==> src/rtl/int_freqdiv_monitor_pkg.sv <==
// Shared definitions for the integer clock divider family: the
// counter-width helper, the monitor state encoding and the duty-window test.
// The file carries the package freq_div_pkg so the divider and the monitor
// can share one width function.
package freq_div_pkg;

  // Monitor FSM encoding
  typedef enum logic [1:0] {
    S_IDLE = 2'd0,
    S_ACQ  = 2'd1,
    S_LOCK = 2'd2
  } state_t;

  // Bits needed to hold the values 0 .. value-1 (minimum 1 bit)
  function automatic int int_log2(input int value);
    int w;
    w = 0;
    for (int i = 0; i < 31; i++) begin
      if ((32'sd1 <<< i) < value) begin
        w = i + 1;
      end else begin
        w = w;
      end
    end
    if (w == 0) begin
      w = 1;
    end else begin
      w = w;
    end
    return w;
  endfunction

  // A high phase is acceptable when it is either half of an odd or even period
  function automatic logic duty_in_window(input int div, input int high);
    return (high == (div / 32'sd2)) || (high == ((div + 32'sd1) / 32'sd2));
  endfunction

endpackage

==> src/rtl/int_freqdiv_monitor_if.sv <==
// Signal bundle between the monitor and its consumer. The consumer (master)
// drives the enable and the divided clock; the monitor (slave) reports the
// measured period, the high phase and the health flags.
interface int_freqdiv_monitor_if #(
  parameter int CNT_W = 8
);
  logic             sync;
  logic             clk_div;
  logic [CNT_W-1:0] period;
  logic             period_valid;
  logic [CNT_W-1:0] high_time;
  logic             locked;
  logic             err;
  logic             timeout;

  modport master (
    output sync,
    output clk_div,
    input  period,
    input  period_valid,
    input  high_time,
    input  locked,
    input  err,
    input  timeout
  );

  modport slave (
    input  sync,
    input  clk_div,
    output period,
    output period_valid,
    output high_time,
    output locked,
    output err,
    output timeout
  );
endinterface

==> src/rtl/int_freqdiv_monitor_sync2.sv <==
// Two-flop synchronizer bringing the monitored divided clock into the
// clk_in domain. Both flops clear on reset and on the synchronous clear.
module freqdiv_sync2 (
  input  logic clk_in,
  input  logic rst,
  input  logic i_clr,
  input  logic i_d,
  output logic o_q
);

  logic r_meta;
  logic r_sync;

  // Two-stage capture of the asynchronous input
  always_ff @(posedge clk_in or negedge rst) begin
    if (!rst) begin
      r_meta <= 1'b0;
      r_sync <= 1'b0;
    end else if (i_clr) begin
      r_meta <= 1'b0;
      r_sync <= 1'b0;
    end else begin
      r_meta <= i_d;
      r_sync <= r_meta;
    end
  end

  assign o_q = r_sync;

endmodule

==> src/rtl/int_freqdiv_monitor.sv <==
// Receive-side checker for an integer-divided clock. Measures the period of
// clk_div in clk_in cycles, locks after LOCK_CNT consecutive periods equal to
// DIV, pulses err on a mismatch while locked and raises timeout when clk_div
// stops toggling for MAX_PERIOD cycles.
// Optional feature macro: INT_FREQDIV_DUTY_CHECK_EN adds high-phase
// measurement and a duty-cycle check while locked; without it high_time is 0.
module int_freqdiv_monitor
  import freq_div_pkg::*;
#(
  parameter int DIV        = 2,
  parameter int LOCK_CNT   = 4,
  parameter int MAX_PERIOD = 255
) (
  input logic                  clk_in,
  input logic                  rst,
  int_freqdiv_monitor_if.slave bus
);

  localparam int CNT_W = int_log2(MAX_PERIOD + 1);
  localparam int MC_W  = int_log2(LOCK_CNT + 1);

  localparam logic [CNT_W-1:0] C_DIV     = CNT_W'(DIV);
  localparam logic [CNT_W-1:0] C_MAX     = CNT_W'(MAX_PERIOD);
  localparam logic [CNT_W-1:0] C_ONE     = CNT_W'(32'd1);
  localparam logic [MC_W-1:0]  C_LOCK    = MC_W'(LOCK_CNT);
  localparam logic [MC_W-1:0]  C_LOCK_M1 = MC_W'(LOCK_CNT - 1);
  localparam logic [MC_W-1:0]  C_MC_ONE  = MC_W'(32'd1);

  logic             w_clr;
  logic             w_s2;
  logic             r_s3;
  logic             r_rise;

  state_t           r_state;
  state_t           w_state_nxt;
  logic [CNT_W-1:0] r_cnt;
  logic [CNT_W-1:0] w_cnt_nxt;
  logic [MC_W-1:0]  r_match_cnt;
  logic [MC_W-1:0]  w_match_nxt;
  logic [CNT_W-1:0] r_period;
  logic [CNT_W-1:0] w_period_nxt;
  logic             r_period_valid;
  logic             w_pv_nxt;
  logic             r_err;
  logic             w_err_nxt;
  logic             r_locked;
  logic             w_locked_nxt;
  logic             r_timeout;
  logic             w_timeout_nxt;

  logic             w_period_match;
  logic             w_cnt_at_max;
  logic             w_duty_bad;

  // sync low acts as a synchronous clear of the whole monitor
  assign w_clr = ~bus.sync;

  freqdiv_sync2 u_sync2 (
    .clk_in (clk_in),
    .rst    (rst),
    .i_clr  (w_clr),
    .i_d    (bus.clk_div),
    .o_q    (w_s2)
  );

  // Delay stage and registered rising-edge pulse of the synchronized clock
  always_ff @(posedge clk_in or negedge rst) begin
    if (!rst) begin
      r_s3   <= 1'b0;
      r_rise <= 1'b0;
    end else if (w_clr) begin
      r_s3   <= 1'b0;
      r_rise <= 1'b0;
    end else begin
      r_s3   <= w_s2;
      r_rise <= w_s2 & ~r_s3;
    end
  end

`ifdef INT_FREQDIV_DUTY_CHECK_EN
  logic             r_fall;
  logic [CNT_W-1:0] r_high_time;

  // Registered falling-edge pulse and high-phase capture
  always_ff @(posedge clk_in or negedge rst) begin
    if (!rst) begin
      r_fall      <= 1'b0;
      r_high_time <= {CNT_W{1'b0}};
    end else if (w_clr) begin
      r_fall      <= 1'b0;
      r_high_time <= {CNT_W{1'b0}};
    end else begin
      r_fall <= ~w_s2 & r_s3;
      if (r_fall) begin
        r_high_time <= r_cnt;
      end else begin
        r_high_time <= r_high_time;
      end
    end
  end

  assign w_duty_bad    = r_fall & ~duty_in_window(DIV, int'(r_cnt));
  assign bus.high_time = r_high_time;
`else
  assign w_duty_bad    = 1'b0;
  assign bus.high_time = {CNT_W{1'b0}};
`endif

  assign w_period_match = (r_cnt == C_DIV);
  assign w_cnt_at_max   = (r_cnt == C_MAX);

  // State, counter and output registers
  always_ff @(posedge clk_in or negedge rst) begin
    if (!rst) begin
      r_state        <= S_IDLE;
      r_cnt          <= {CNT_W{1'b0}};
      r_match_cnt    <= {MC_W{1'b0}};
      r_period       <= {CNT_W{1'b0}};
      r_period_valid <= 1'b0;
      r_err          <= 1'b0;
      r_locked       <= 1'b0;
      r_timeout      <= 1'b0;
    end else begin
      r_state        <= w_state_nxt;
      r_cnt          <= w_cnt_nxt;
      r_match_cnt    <= w_match_nxt;
      r_period       <= w_period_nxt;
      r_period_valid <= w_pv_nxt;
      r_err          <= w_err_nxt;
      r_locked       <= w_locked_nxt;
      r_timeout      <= w_timeout_nxt;
    end
  end

  // Next-state and next-output decode of the measurement FSM
  always_comb begin
    w_state_nxt   = r_state;
    w_cnt_nxt     = r_cnt;
    w_match_nxt   = r_match_cnt;
    w_period_nxt  = r_period;
    w_pv_nxt      = 1'b0;
    w_err_nxt     = 1'b0;
    w_locked_nxt  = r_locked;
    w_timeout_nxt = r_timeout;

    if (w_clr) begin
      w_state_nxt   = S_IDLE;
      w_cnt_nxt     = {CNT_W{1'b0}};
      w_match_nxt   = {MC_W{1'b0}};
      w_period_nxt  = {CNT_W{1'b0}};
      w_locked_nxt  = 1'b0;
      w_timeout_nxt = 1'b0;
    end else begin
      // Cycles since the last rising edge, saturating at the timeout limit
      if (r_rise) begin
        w_cnt_nxt = C_ONE;
      end else if (w_cnt_at_max) begin
        w_cnt_nxt = C_MAX;
      end else begin
        w_cnt_nxt = r_cnt + C_ONE;
      end

      case (r_state)
        S_IDLE: begin
          // First edge only opens the measurement window; its period is partial
          if (r_rise) begin
            w_state_nxt   = S_ACQ;
            w_timeout_nxt = 1'b0;
          end else begin
            w_state_nxt = S_IDLE;
          end
        end

        S_ACQ: begin
          if (r_rise) begin
            w_period_nxt  = r_cnt;
            w_pv_nxt      = 1'b1;
            w_timeout_nxt = 1'b0;
            if (w_period_match) begin
              if (r_match_cnt == C_LOCK_M1) begin
                w_match_nxt  = C_LOCK;
                w_locked_nxt = 1'b1;
                w_state_nxt  = S_LOCK;
              end else begin
                w_match_nxt = r_match_cnt + C_MC_ONE;
              end
            end else begin
              w_match_nxt = {MC_W{1'b0}};
            end
          end else if (w_cnt_at_max) begin
            w_timeout_nxt = 1'b1;
            w_locked_nxt  = 1'b0;
            w_match_nxt   = {MC_W{1'b0}};
            w_state_nxt   = S_IDLE;
          end else begin
            w_state_nxt = S_ACQ;
          end
        end

        S_LOCK: begin
          if (r_rise) begin
            w_period_nxt  = r_cnt;
            w_pv_nxt      = 1'b1;
            w_timeout_nxt = 1'b0;
            if (!w_period_match) begin
              w_err_nxt    = 1'b1;
              w_locked_nxt = 1'b0;
              w_match_nxt  = {MC_W{1'b0}};
              w_state_nxt  = S_ACQ;
            end else begin
              w_state_nxt = S_LOCK;
            end
          end else if (w_cnt_at_max) begin
            w_timeout_nxt = 1'b1;
            w_locked_nxt  = 1'b0;
            w_match_nxt   = {MC_W{1'b0}};
            w_state_nxt   = S_IDLE;
          end else if (w_duty_bad) begin
            w_err_nxt    = 1'b1;
            w_locked_nxt = 1'b0;
            w_match_nxt  = {MC_W{1'b0}};
            w_state_nxt  = S_ACQ;
          end else begin
            w_state_nxt = S_LOCK;
          end
        end

        default: begin
          w_state_nxt  = S_IDLE;
          w_match_nxt  = {MC_W{1'b0}};
          w_locked_nxt = 1'b0;
        end
      endcase
    end
  end

  assign bus.period       = r_period;
  assign bus.period_valid = r_period_valid;
  assign bus.locked       = r_locked;
  assign bus.err          = r_err;
  assign bus.timeout      = r_timeout;

endmodule

==> src/flat_wrapper.sv <==
// flat-port wrapper written by rule: the top's interface ports become plain ports
module int_freqdiv_monitor_flat import freq_div_pkg::*;
#(
  parameter int DIV        = 2,
  parameter int LOCK_CNT   = 4,
  parameter int MAX_PERIOD = 255
)
  (clk_in, rst, bus_sync, bus_clk_div, bus_period, bus_period_valid, bus_high_time, bus_locked, bus_err, bus_timeout);
  int_freqdiv_monitor_if #(.CNT_W((int_log2((15) + 1)))) bus_i ();
  input logic clk_in;
  input logic rst;
  input wire logic [$bits(bus_i.sync)-1:0] bus_sync;
  input wire logic [$bits(bus_i.clk_div)-1:0] bus_clk_div;
  output wire logic [$bits(bus_i.period)-1:0] bus_period;
  output wire logic [$bits(bus_i.period_valid)-1:0] bus_period_valid;
  output wire logic [$bits(bus_i.high_time)-1:0] bus_high_time;
  output wire logic [$bits(bus_i.locked)-1:0] bus_locked;
  output wire logic [$bits(bus_i.err)-1:0] bus_err;
  output wire logic [$bits(bus_i.timeout)-1:0] bus_timeout;
  assign bus_i.sync = bus_sync;
  assign bus_i.clk_div = bus_clk_div;
  assign bus_period = bus_i.period;
  assign bus_period_valid = bus_i.period_valid;
  assign bus_high_time = bus_i.high_time;
  assign bus_locked = bus_i.locked;
  assign bus_err = bus_i.err;
  assign bus_timeout = bus_i.timeout;
  int_freqdiv_monitor #(.DIV(DIV), .LOCK_CNT(LOCK_CNT), .MAX_PERIOD(MAX_PERIOD)) u_core (.clk_in(clk_in), .rst(rst), .bus(bus_i));
endmodule
==> config.mk <==
export PLATFORM = asap7
export DESIGN_NAME = int_freqdiv_monitor_flat
export DESIGN_NICKNAME = d
export VERILOG_FILES = /design/src/rtl/int_freqdiv_monitor_pkg.sv /design/src/rtl/int_freqdiv_monitor_if.sv /design/src/rtl/int_freqdiv_monitor_sync2.sv /design/src/rtl/int_freqdiv_monitor.sv /design/src/flat_wrapper.sv
export SDC_FILE = /design/constraint.sdc
export NUM_CORES = 1
export LEC_CHECK = 0
export ABC_AREA = 1
export BUFFER_PORTS_ARGS = -buffer_cell BUFx4_ASAP7_75t_R
export CAP_MARGIN = 20
export CELL_PAD_IN_SITES_DETAIL_PLACEMENT = 0
export CELL_PAD_IN_SITES_GLOBAL_PLACEMENT = 1
export CORE_MARGIN = 1
export CORE_UTILIZATION = 35
export CORNER = TC
export CTS_BUF_LIST = BUFx2_ASAP7_75t_R BUFx4_ASAP7_75t_R BUFx8_ASAP7_75t_R
export CTS_CLUSTER_DIAMETER = 30
export DETAILED_ROUTE_END_ITERATION = 8
export GPL_ROUTABILITY_DRIVEN = 0
export PLACE_DENSITY = 0.63
export SLEW_MARGIN = 40
export SYNTH_ARGS = -nofsm -noshare
export SYNTH_HDL_FRONTEND = slang
export SYNTH_SLANG_ARGS = --single-unit
==> constraint.sdc <==
# times in ps, capacitances in fF
create_clock -name clk_in -period 278 [get_ports clk_in]
set_input_delay 27.8 -clock clk_in [delete_from_list [all_inputs] [get_ports clk_in]]
set_output_delay 27.8 -clock clk_in [all_outputs]
set_load 2 [all_outputs]
==> impl_metrics.csv, run 1 <==
group,metric,value,unit
route,wl,378,µm
min_path,hp-class,"input pin to flop",
pwr,power_density,5350,nW/µm²
route,drc_errors,0,
clocking,cts_tree,"built",
route,dr.pass1.iters,2,
setup_path,crit_slowest_cell,"DFFASRHQNx1",
run_status,status,"complete, no violations",
synth,synthSimpleGateAreaFrac,26.22,%
job,drv_cap,0,
route,m3WireLength,189,µm
synth,synth_comb_area_leader,"simple AND/OR/NAND/NOR gates",
clocking,root_buffer,"BUFx2",
clocking,path_clk_slew,42,ps
die,dieHeight,9.952,µm
global_route,grt_pass1_vias,1355,
synth,synth_flop_cell,"DFFASRHQNx1",
sta,report.final.slew_viol_count,0,
die,start_util,35.85,%
die,die_w,9.952,µm
synth,yosysUniqueCellTypes,29,
route,dr.first_iter.drc_count,19,
global_route,grt_max_degree,26,
die,io_pins,16,
clocking,insertion_delay,50,ps
sta,fin_crit_sh,91.95,%
clocking,cts_setup_buffers,0,
synth,synth_xor_area_share,3.623,%
cells_and_area,num_antenna_cells,0,
cells_and_area,drive_gt1_share,27.72,%
setup_path,crit_path_max_incr_delay,87,ps
pwr,p_leak,18.42,nW
route,antenna_left,0,
placed_design,dp_hpwl,304.2,µm
cells_and_area,utilization,42.89,%
synth,ys_seq_elements,25,
die,dieArea,99.04,µm²
setup_path,endpoint_kind,"flop",
global_route,grt_pass1_wl,640,µm
setup_path,cp.arrival,294,ps
synth,synthAdderAreaFrac,0,%
die,row_count,29,
sta,timing.fmax,3912,MHz
sta,finClkSkew,4.826,ps
placed_design,dpl_cell_area,25.89,µm²
placed_design,port_buffers,11,
clocking,cts_resized,0,
setup_path,path_class,"flop to flop",
setup_path,startpoint_type,"flop",
route,detail_route.wirelength.m2,159,µm
synth,syn-cell-area,22.13,µm²
synth,netlist.area_leader.share,42.82,%
sta,final_hold_viol_count,0,
clocking,cts_max_path_buffers,2,
sta,finalSetupTns,0,ps
clocking,clock_sinks,25,
synth,synth_async_sr_flop_share,100.0,%
cells_and_area,fin_nets,207,
synth,yosys-top-cells-area,"DFFASRHQNx1, NOR2x1, NAND2x1, AOI21x1, OAI21x1",
synth,yosys_warnings,1,
synth,synth_compound_area_share,18.64,%
synth,yosysTopAreaCell,"DFFASRHQNx1",
cells_and_area,num-fill-cells,335,
setup_path,path_cells,"INVx2 > NAND2x2 > NOR2x2 > NAND2x2 > AOI21x1 > INVx2 > AOI21x1 > NOR2x2",
synth,netlist_instances,159,
clocking,ctsHoldBuffers,3,
setup_path,critical_path_required,317,ps
sta,finalSetupViolCount,0,
cells_and_area,finalInstanceArea,26.48,µm²
clocking,h-tree-depth,1,
sta,period_needed,255.6,ps
pwr,power,0.0001416,W
pwr,peakVddDrop,0.001469,V
synth,ys_seq_area_share,42.82,%
sta,relSlewSlack,65.90,%
sta,worst_pin_slew,109.1,ps
route,vias,1433,
route,wire_per_inst,1.454,µm
global_route,gr-usage-all-layers,5.082,%
sta,rsz0062_at_grt,"no",
clocking,tritoncts.num_buffers,3,
die,core,61.73,µm²
cells_and_area,area_delta_synth_final,19.63,%
synth,synth_area_per_cell,0.1392,µm²
global_route,gr-total-overflow,0,
route,via_per_inst,5.512,
route,routed-wl-m4,19,µm
setup_path,worstPathMaxFanout,6,
[cells in the final DEF (no fill, tap or decap), types with 4 or more instances in the layout]
cell / n
TIELOx1: 4
INVx1: 21
BUFx2: 8
AO32x1: 4
INVx2: 6
TIEHIx1: 25
NOR2x1: 16
AND2x2: 8
AOI21x1: 11
BUFx4: 11
DFFASRHQNx1: 25
NAND2x2: 4
OAI21x1: 8
AO21x1: 5
NOR2x2: 5
NAND2x1: 15
[worst max-delay path: cells and delay by family, from the launching register on]
kind	cells	cell delay (ps)
AO/OA/AOI/OAI	2	39
AND/OR/NAND/NOR	4	79
flip-flops	1	87
buffers and inverters	2	37
[power breakdown]
group | total [W] | switching, W | internal [W] | leakage [nW]
combinational | 0.0000284 | 0.0000188 | 0.00000960 | 14.5
sequential | 0.0000668 | 0.00000303 | 0.0000637 | 3.63
clock | 0.0000465 | 0.0000318 | 0.0000148 | 0.273
[state kept, by name (all words and copies together), names as in the netlist]
signal,flops
u_core.bus.err,1
u_core.bus.locked,1
u_core.bus.period_valid,1
u_core.bus.timeout,1
u_core.r_cnt,8
u_core.r_match_cnt,3
u_core.r_period,4
u_core.r_rise,1
u_core.r_s3,1
u_core.r_state,2
u_core.u_sync2.o_q,1
u_core.u_sync2.r_meta,1
[synthesized netlist by cell type (2+ instances only)]
cell type and number:
INVx1 21, AND2x2 8, NOR3x1 3, BUFx2 4, NAND2x2 4, NAND2x1 15, AO32x1 4, DFFASRHQNx1 25
XOR2x2 2, AOI21x1 11, XNOR2x2 3, AO21x1 5, OR3x1 3, OAI21x1 8, INVx2 6, OA211x2 2
OA21x2 2, AND3x1 2, NOR2x2 5, NOR2x1 16, AOI22x1 2
[final timing paths]
| kind | to | slack [ps] | cells after the start | from |
|---|---|---|---|---|
| setup / recovery | u_core.bus.locked$_DFFE_PN0P_ | 22 | 8 | u_core.r_state[0]$_DFFE_PN0P_ |
| hold / removal | u_core.u_sync2.r_meta$_DFF_PN0_ | 12 | 3 | bus_clk_div |
| setup reg to reg | u_core.bus.locked$_DFFE_PN0P_ | 22 | 8 | u_core.r_state[0]$_DFFE_PN0P_ |
| hold reg to reg | u_core.u_sync2.o_q$_DFF_PN0_ | 52 | 1 | u_core.u_sync2.r_meta$_DFF_PN0_ |
| max in group asynchronous | u_core.r_period[2]$_DFFE_PN0P_ | 227 | 3 | rst |
| min in group asynchronous | u_core.u_sync2.r_meta$_DFF_PN0_ | 23 | 3 | rst |
[logic make-up (layout without fill, tap and decap cells)]
| kind of cell | Yosys count | in the layout |
|---|---|---|
| AND/OR/NAND/NOR | 57 | 57 |
| other | 2 | 29 |
| AO/OA/AOI/OAI | 36 | 36 |
| buffers and inverters | 34 | 50 |
| XOR/XNOR | 5 | 5 |
| flip-flops | 25 | 25 |
[final cells by class]
| class | count | area (µm²) | share of cell area, % |
|---|---|---|---|
| clock buffers | 4 | 0.2916 | 1.101 |
| inverters | 28 | 1.341 | 5.066 |
| tie cells | 29 | 1.268 | 4.791 |
| flip-flops and latches | 25 | 9.477 | 35.79 |
| repair buffers | 18 | 1.677 | 6.333 |
| multi-input cells | 98 | 10.73 | 40.53 |
| well taps | 58 | 1.691 | 6.388 |
[per-layer routing]
layer | global-route usage (%) | share of wire, %
M7 | 0 | 0
M2 | 12.23 | 42
M3 | 9.619 | 50
M5 | 1.726 | 2.6
M6 | 0 | 0
M4 | 1.241 | 5.0
[per-stage QoR]
step                hold slack [ps]  setup WS (ps)  cells
floorplan                     6.637          32.37    186
global placement              42.38          31.49    252
detailed placement            42.51          25.67    252
CTS                          0.6027          23.61    259
global route                  7.660          10.88    260
finish                        11.64          22.37    260
(Power assumes the default switching activity.)
==> run 2: changes to the inputs <==
--- a/config.mk
+++ b/config.mk
@@ -5,7 +5,6 @@
 export SDC_FILE = /design/constraint.sdc
 export NUM_CORES = 1
 export LEC_CHECK = 0
-export ABC_AREA = 1
 export BUFFER_PORTS_ARGS = -buffer_cell BUFx4_ASAP7_75t_R
 export CAP_MARGIN = 20
 export CELL_PAD_IN_SITES_DETAIL_PLACEMENT = 0
@@ -17,7 +16,7 @@
 export CTS_CLUSTER_DIAMETER = 30
 export DETAILED_ROUTE_END_ITERATION = 8
 export GPL_ROUTABILITY_DRIVEN = 0
-export PLACE_DENSITY = 0.63
+export PLACE_DENSITY = 0.64
 export SLEW_MARGIN = 40
 export SYNTH_ARGS = -nofsm -noshare
 export SYNTH_HDL_FRONTEND = slang
==> run 2 against run 1 <==
Register-to-register slack worse by 5 ps. Final cell count is 8.1% lower. Synthesized cell count fell by 12%. Count of clock-buffer cells in the layout shrank 1. Critical path depth is 3 lower. Worst hold slack lost 7.1 ps. Cell area down 9.3%. Clock skew rose by 0.25 ps. Clock power up 2%. Combinational power fell by 17%. Global-route usage fell by 0.11 points. Synthesized area is 12% lower.
==> impl_metrics.csv, run 2 <==
group,metric,value,unit
run_status,status,"complete, no violations",
synth,synth_compound_area_share,15.73,%
clocking,tritoncts.num_buffers,3,
setup_path,critical_path_required,313,ps
cells_and_area,fin_nets,190,
setup_path,cp_common_cell,"AO32x1",
job,drv_cap,0,
cells_and_area,area_delta_synth_final,22.89,%
cells_and_area,utilization,44.55,%
setup_path,path_cells,"AND4x1 > AND5x1 > AO32x1 > AO21x1 > AO32x1",
die,start_util,36.25,%
sta,rsz0062_at_grt,"no",
synth,synthTopCellsByCount,"DFFASRHQNx1, INVx1, AND2x2",
cells_and_area,top_regs,"u_core.r_cnt (8), u_core.r_period (4), u_core.r_match_cnt (3)",
synth,synth_comb_area_leader,"simple AND/OR/NAND/NOR gates",
clocking,cts_resized,0,
synth,yosys-top-cells-area,"DFFASRHQNx1, INVx1, OA211x2, AND2x2, NAND2x1",
pwr,p_leak,18.44,nW
setup_path,cp_num_buf_inv,0,
cells_and_area,regMostFlops,"u_core.r_cnt",
global_route,gr-usage-all-layers,4.969,%
cells_and_area,largest_reg_flops,8,
pwr,power,0.0001352,W
die,dieHeight,9.474,µm
synth,ys_seq_area_share,48.47,%
cells_and_area,seq_area,9.477,µm²
setup_path,cpLargestDelayFamily,"compound AO/OA/AOI/OAI gates",
setup_path,worstPathMaxFanout,3,
sta,setup_slack,17.19,ps
sta,hold_slack,4.528,ps
clocking,cts_max_path_buffers,2,
route,drc_errors,0,
sta,worst_pin_slew,107.2,ps
die,dieArea,89.76,µm²
clocking,path_clk_slew,45,ps
placed_design,port_buffers,11,
sta,report.final.slew_viol_count,0,
synth,yosysTopAreaCell,"DFFASRHQNx1",
cells_and_area,num_antenna_cells,0,
route,via_per_inst,5.494,
synth,synthAdderAreaFrac,0,%
pwr,power_density,5626,nW/µm²
clocking,root_buffer,"BUFx2",
synth,netlist_instances,140,
cells_and_area,layout_common_cells,"DFFASRHQNx1, TIEHIx1, INVx1",
die,row_count,27,
setup_path,endpoint_kind,"flop",
synth,yosysUniqueCellTypes,28,
placed_design,dpl_cell_area,23.50,µm²
synth,netlist.area_leader.share,48.47,%
route,antenna_left,0,
clocking,h-tree-depth,1,
cells_and_area,finalInstanceArea,24.03,µm²
clocking,clock_sinks,25,
route,dr.first_iter.drc_count,13,
global_route,grt_max_degree,26,
sta,relSlewSlack,66.49,%
cells_and_area,multi_input_area,8.136,µm²
synth,synth_flop_cell,"DFFASRHQNx1",
synth,synth_area_per_cell,0.1397,µm²
sta,fin_crit_sh,93.82,%
sta,finalSetupViolCount,0,
clocking,cts_setup_buffers,0,
placed_design,dp_hpwl,247.6,µm
setup_path,path_class,"flop to flop",
sta,period_needed,260.8,ps
synth,synth_most_common_cell,"DFFASRHQNx1",
sta,finClkSkew,5.081,ps
cells_and_area,num-fill-cells,287,
synth,synth_async_sr_flop_share,100.0,%
route,wire_per_inst,1.377,µm
synth,ys_seq_elements,25,
placed_design,post-place-ws,22.75,ps
setup_path,startpoint_type,"flop",
clocking,cts_tree,"built",
cells_and_area,drive_gt1_share,31.35,%
setup_path,crit_slowest_cell,"DFFASRHQNx1",
sta,timing.fmax,3834,MHz
synth,synth_xor_area_share,2.461,%
global_route,gr-total-overflow,0,
global_route,grt_pass1_vias,1273,
die,die_w,9.474,µm
route,wl,329,µm
setup_path,crit_path_max_incr_delay,72,ps
pwr,peakVddDrop,0.001553,V
route,vias,1313,
synth,syn-cell-area,19.55,µm²
min_path,hp-class,"input pin to flop",
die,io_pins,16,
sta,final_hold_viol_count,0,
clocking,insertion_delay,52,ps
route,dr.pass1.iters,2,
die,core,53.93,µm²
global_route,grt_pass1_wl,573,µm
setup_path,cp.arrival,296,ps
synth,synthSimpleGateAreaFrac,23.42,%
synth,yosys_warnings,1,
[run 2: layout make-up]
| class | count | share of cell area, % |
|---|---|---|
| timing repair buffer | 25 | 9.587 |
| tie | 29 | 5.279 |
| tap | 54 | 6.553 |
| clock inverter | 1 | 0.3641 |
| clock buffer | 3 | 0.9102 |
| multi-input combinational | 80 | 33.86 |
| sequential | 25 | 39.44 |
| inverter | 22 | 4.005 |
[run 2: report_power, final]
group / switching (W) / internal, W
registers: 0.00000173 / 0.0000626
logic: 0.0000139 / 0.00000971
clock network: 0.0000341 / 0.0000131
total: 0.0000498 / 0.0000853
[run 2: worst register-to-register path: stages, from the launching register on]
cell and delay [ps]:
DFFASRHQNx1 72, AND4x1 34, AND5x1 45, AO32x1 38, AO21x1 28, AO32x1 29
[run 2: kinds of logic after synthesis]
group                     after synthesis
AOI/OAI and AO/OA                      28
xor gates and xnor gates                3
buffers and inverters                  33
DFF                                    25
other                                   2
and+or+nand+nor                        49
[run 2: metal layers]
| metal | up-vias | wire (µm) | GRT usage, % |
|---|---|---|---|
| M5 | 0 | 15 | 2.272 |
| M4 | 14 | 12 | 1.064 |
| M3 | 44 | 161 | 9.914 |
| M7 | - | 0 | 0 |
| M2 | 737 | 139 | 10.98 |
| M6 | 0 | 0 | 0 |
| M1 | 518 | - | - |
[run 2: repair_timing]
item / CTS / global route
hold buffers: 3 / 0
endpoints found under the setup margin: 0 / 0
hold endpoints to repair: 26 / 0
[run 2: per-stage QoR]
step,TNS (ps),std cells
global placement,0,232
detailed placement,0,232
CTS,0,239
global route,0,239
floorplan,-2.371,167
finish,0,239
[run 2: worst paths after layout]
check	startpoint	end	slack, ps	cells past startpoint
max reg2reg	u_core.r_cnt[3]$_DFF_PN0_	u_core.r_match_cnt[1]$_DFFE_PN0P_	17	5
min	bus_sync	u_core.r_cnt[0]$_DFF_PN0_	5	2
min in group asynchronous	rst	u_core.bus.err$_DFF_PN0_	22	3
max in group asynchronous	rst	u_core.r_cnt[7]$_DFF_PN0_	229	3
max	u_core.r_cnt[3]$_DFF_PN0_	u_core.r_match_cnt[1]$_DFFE_PN0P_	17	5
min reg2reg	u_core.u_sync2.r_meta$_DFF_PN0_	u_core.u_sync2.o_q$_DFF_PN0_	45	1
==> run 3: changes to the inputs <==
==> constraint.sdc (replaced) <==
# times in ps, capacitances in fF
create_clock -name clk_in -period 335 [get_ports clk_in]
set_input_delay 33.5 -clock clk_in [delete_from_list [all_inputs] [get_ports clk_in]]
set_output_delay 33.5 -clock clk_in [all_outputs]
set_load 2 [all_outputs]
==> run 3 against run 2 <==
Flip-flop and latch count is the same. Combinational power shrank 27%. Global-route usage shrank 0.11 points. Clock skew grew 0.69 ps. Non-clock buffer count shrank 7. Power shrank 19%. Fmax shrank 13%. Utilization shrank 1.2 points. Largest power group unchanged.
==> impl_metrics.csv, run 3 (same netlist as run 2, synthesis figures left out) <==
group,metric,value,unit
sta,relSlewSlack,73.02,%
sta,worst_pin_slew,86.33,ps
die,io_pins,16,
job,drv_cap,0,
setup_path,crit_slowest_cell,"DFFASRHQNx1",
placed_design,port_buffers,11,
pwr,p_int,0.00006904,W
clocking,path_clk_slew,45,ps
cells_and_area,finalNonFillerCells,232,
setup_path,cp_common_cell,"AO32x1",
pwr,p_comb_share,15.9,%
die,start_util,36.25,%
sta,report.final.slew_viol_count,0,
run_status,status,"complete, no violations",
setup_path,cp_num_buf_inv,0,
clocking,cts_tree,"built",
cells_and_area,num-fill-cells,295,
pwr,power,0.0001092,W
route,dr.pass1.iters,2,
placed_design,dp_hpwl,245.7,µm
die,dieArea,89.76,µm²
min_path,hp-class,"input pin to flop",
die,row_count,27,
route,vias,1322,
sta,hold_slack,11.36,ps
sta,period_needed,299.0,ps
route,drc_errors,0,
sta,timing.fmax,3345,MHz
clocking,clock_sinks,25,
route,via_per_inst,5.698,
pwr,p_seq_share,49.6,%
setup_path,startpoint_type,"flop",
cells_and_area,drive_gt1_share,28.65,%
clocking,h-tree-depth,1,
pwr,peakVddDrop,0.001435,V
die,core,53.93,µm²
setup_path,critical_path_required,370,ps
sta,final_hold_viol_count,0,
route,dr.first_iter.drc_count,23,
global_route,grt_pass1_wl,564,µm
clocking,insertion_delay,51,ps
global_route,gr-total-overflow,0,
clocking,root_buffer,"BUFx2",
placed_design,place_inst,224,
sta,finalSetupViolCount,0,
route,m3WireLength,160,µm
sta,finClkSkew,5.770,ps
global_route,gr-usage-all-layers,4.858,%
pwr,power_density,4674,nW/µm²
setup_path,cp.arrival,334,ps
route,routed-wl-m4,24,µm
sta,finalSetupTns,0,ps
setup_path,path_class,"flop to flop",
clocking,tritoncts.num_buffers,3,
setup_path,endpoint_kind,"flop",
route,wire_per_inst,1.435,µm
global_route,grt_max_degree,26,
route,antenna_left,0,
setup_path,worstPathMaxFanout,8,
cells_and_area,num_antenna_cells,0,
pwr,power.net_switching,0.00004017,W
setup_path,crit_path_max_incr_delay,82,ps
clocking,cts_max_path_buffers,2,
setup_path,path_cells,"AND4x1 > AND5x1 > AO32x1 > AO21x1 > AO32x1",
setup_path,cpLargestDelayFamily,"compound AO/OA/AOI/OAI gates",
global_route,grt_pass1_vias,1216,
cells_and_area,fin_nets,183,
pwr,p_leak,16.94,nW
cells_and_area,largest_reg_flops,8,
route,detail_route.wirelength.m2,138,µm
cells_and_area,top_regs,"u_core.r_cnt (8), u_core.r_period (4), u_core.r_match_cnt (3)",
sta,rsz0062_at_grt,"no",
cells_and_area,regMostFlops,"u_core.r_cnt",
die,die_w,9.474,µm
route,wl,333,µm
cells_and_area,layout_common_cells,"DFFASRHQNx1, TIEHIx1, INVx1",
pwr,p_clk_share,34.5,%
cells_and_area,utilization,43.34,%
sta,fin_crit_sh,89.24,%
pwr,sw_frac_of_total,36.77,%
cells_and_area,area_delta_synth_final,19.54,%
die,dieHeight,9.474,µm
[run 3: changes by cell type in the layout (fill, tap and decap cells not counted), sizes merged]
cell and delta:
BUF -7
[run 3: cell type report]
type / count / area, µm² / share of cell area, %
clock buffers: 3 / 0.2187 / 0.9357
clock inverters: 1 / 0.05832 / 0.2495
well taps: 54 / 1.575 / 6.737
multi-input cells: 80 / 8.136 / 34.81
inverters: 22 / 0.9623 / 4.117
repair buffers: 18 / 1.677 / 7.174
flip-flops and latches: 25 / 9.477 / 40.55
tie cells: 29 / 1.268 / 5.427
[run 3: path summary, 6_finish.rpt]
path	startpoint	endpoint	depth (start not counted)	slack, ps
worst max register to register	u_core.r_cnt[3]$_DFF_PN0_	u_core.r_match_cnt[1]$_DFFE_PN0P_	5	36
worst max-delay path	u_core.r_cnt[3]$_DFF_PN0_	u_core.r_match_cnt[1]$_DFFE_PN0P_	5	36
max in group asynchronous	rst	u_core.bus.period_valid$_DFF_PN0_	4	267
worst min register to register	u_core.u_sync2.r_meta$_DFF_PN0_	u_core.u_sync2.o_q$_DFF_PN0_	1	50
min in group asynchronous	rst	u_core.bus.err$_DFF_PN0_	3	14
worst min-delay path	bus_sync	u_core.r_rise$_DFF_PN0_	2	11
[run 3: power groups by stage]
stage / combinational [W] / clock [W] / sequential, W
floorplan: 0.0000144 / 0 / 0.0000553
global placement: 0.0000164 / 0 / 0.0000562
detailed placement: 0.0000166 / 0 / 0.0000562
CTS: 0.0000172 / 0.0000380 / 0.0000542
global route: 0.0000185 / 0.0000401 / 0.0000543
finish: 0.0000174 / 0.0000376 / 0.0000542
[run 3: worst register-to-register path, delay by kind of cell (launching register included)]
family | cells | stage delay, ps
compound gates | 3 | 102
flops | 1 | 82
simple gates | 2 | 99
[run 3: timing repair]
item | in CTS | in global routing
hold buffers | 3 | 1
setup buffers | 0 | 0
gates resized for setup | 0 | 0
endpoints found under the hold margin | 26 | 2
endpoints found under the setup margin | 0 | 0
[run 3: layer usage]
| metal | global-route usage (%) | share of wire, % | up-vias |
|---|---|---|---|
| M7 | 0 | 0 | - |
| M6 | 0 | 0 | 0 |
| M5 | 1.595 | 3.0 | 0 |
| M4 | 1.156 | 7.2 | 10 |
| M3 | 9.379 | 48 | 71 |
| M2 | 11.57 | 41 | 737 |
| M1 | - | - | 504 |
[run 3: stage by stage]
stage	area [µm²]	setup WS (ps)
after detailed placement	22.80	43.82
final	23.37	36.03
after floorplan	20.73	54.63
after global routing	23.37	28.54
after global placement	22.80	51.10
after CTS	23.30	37.82
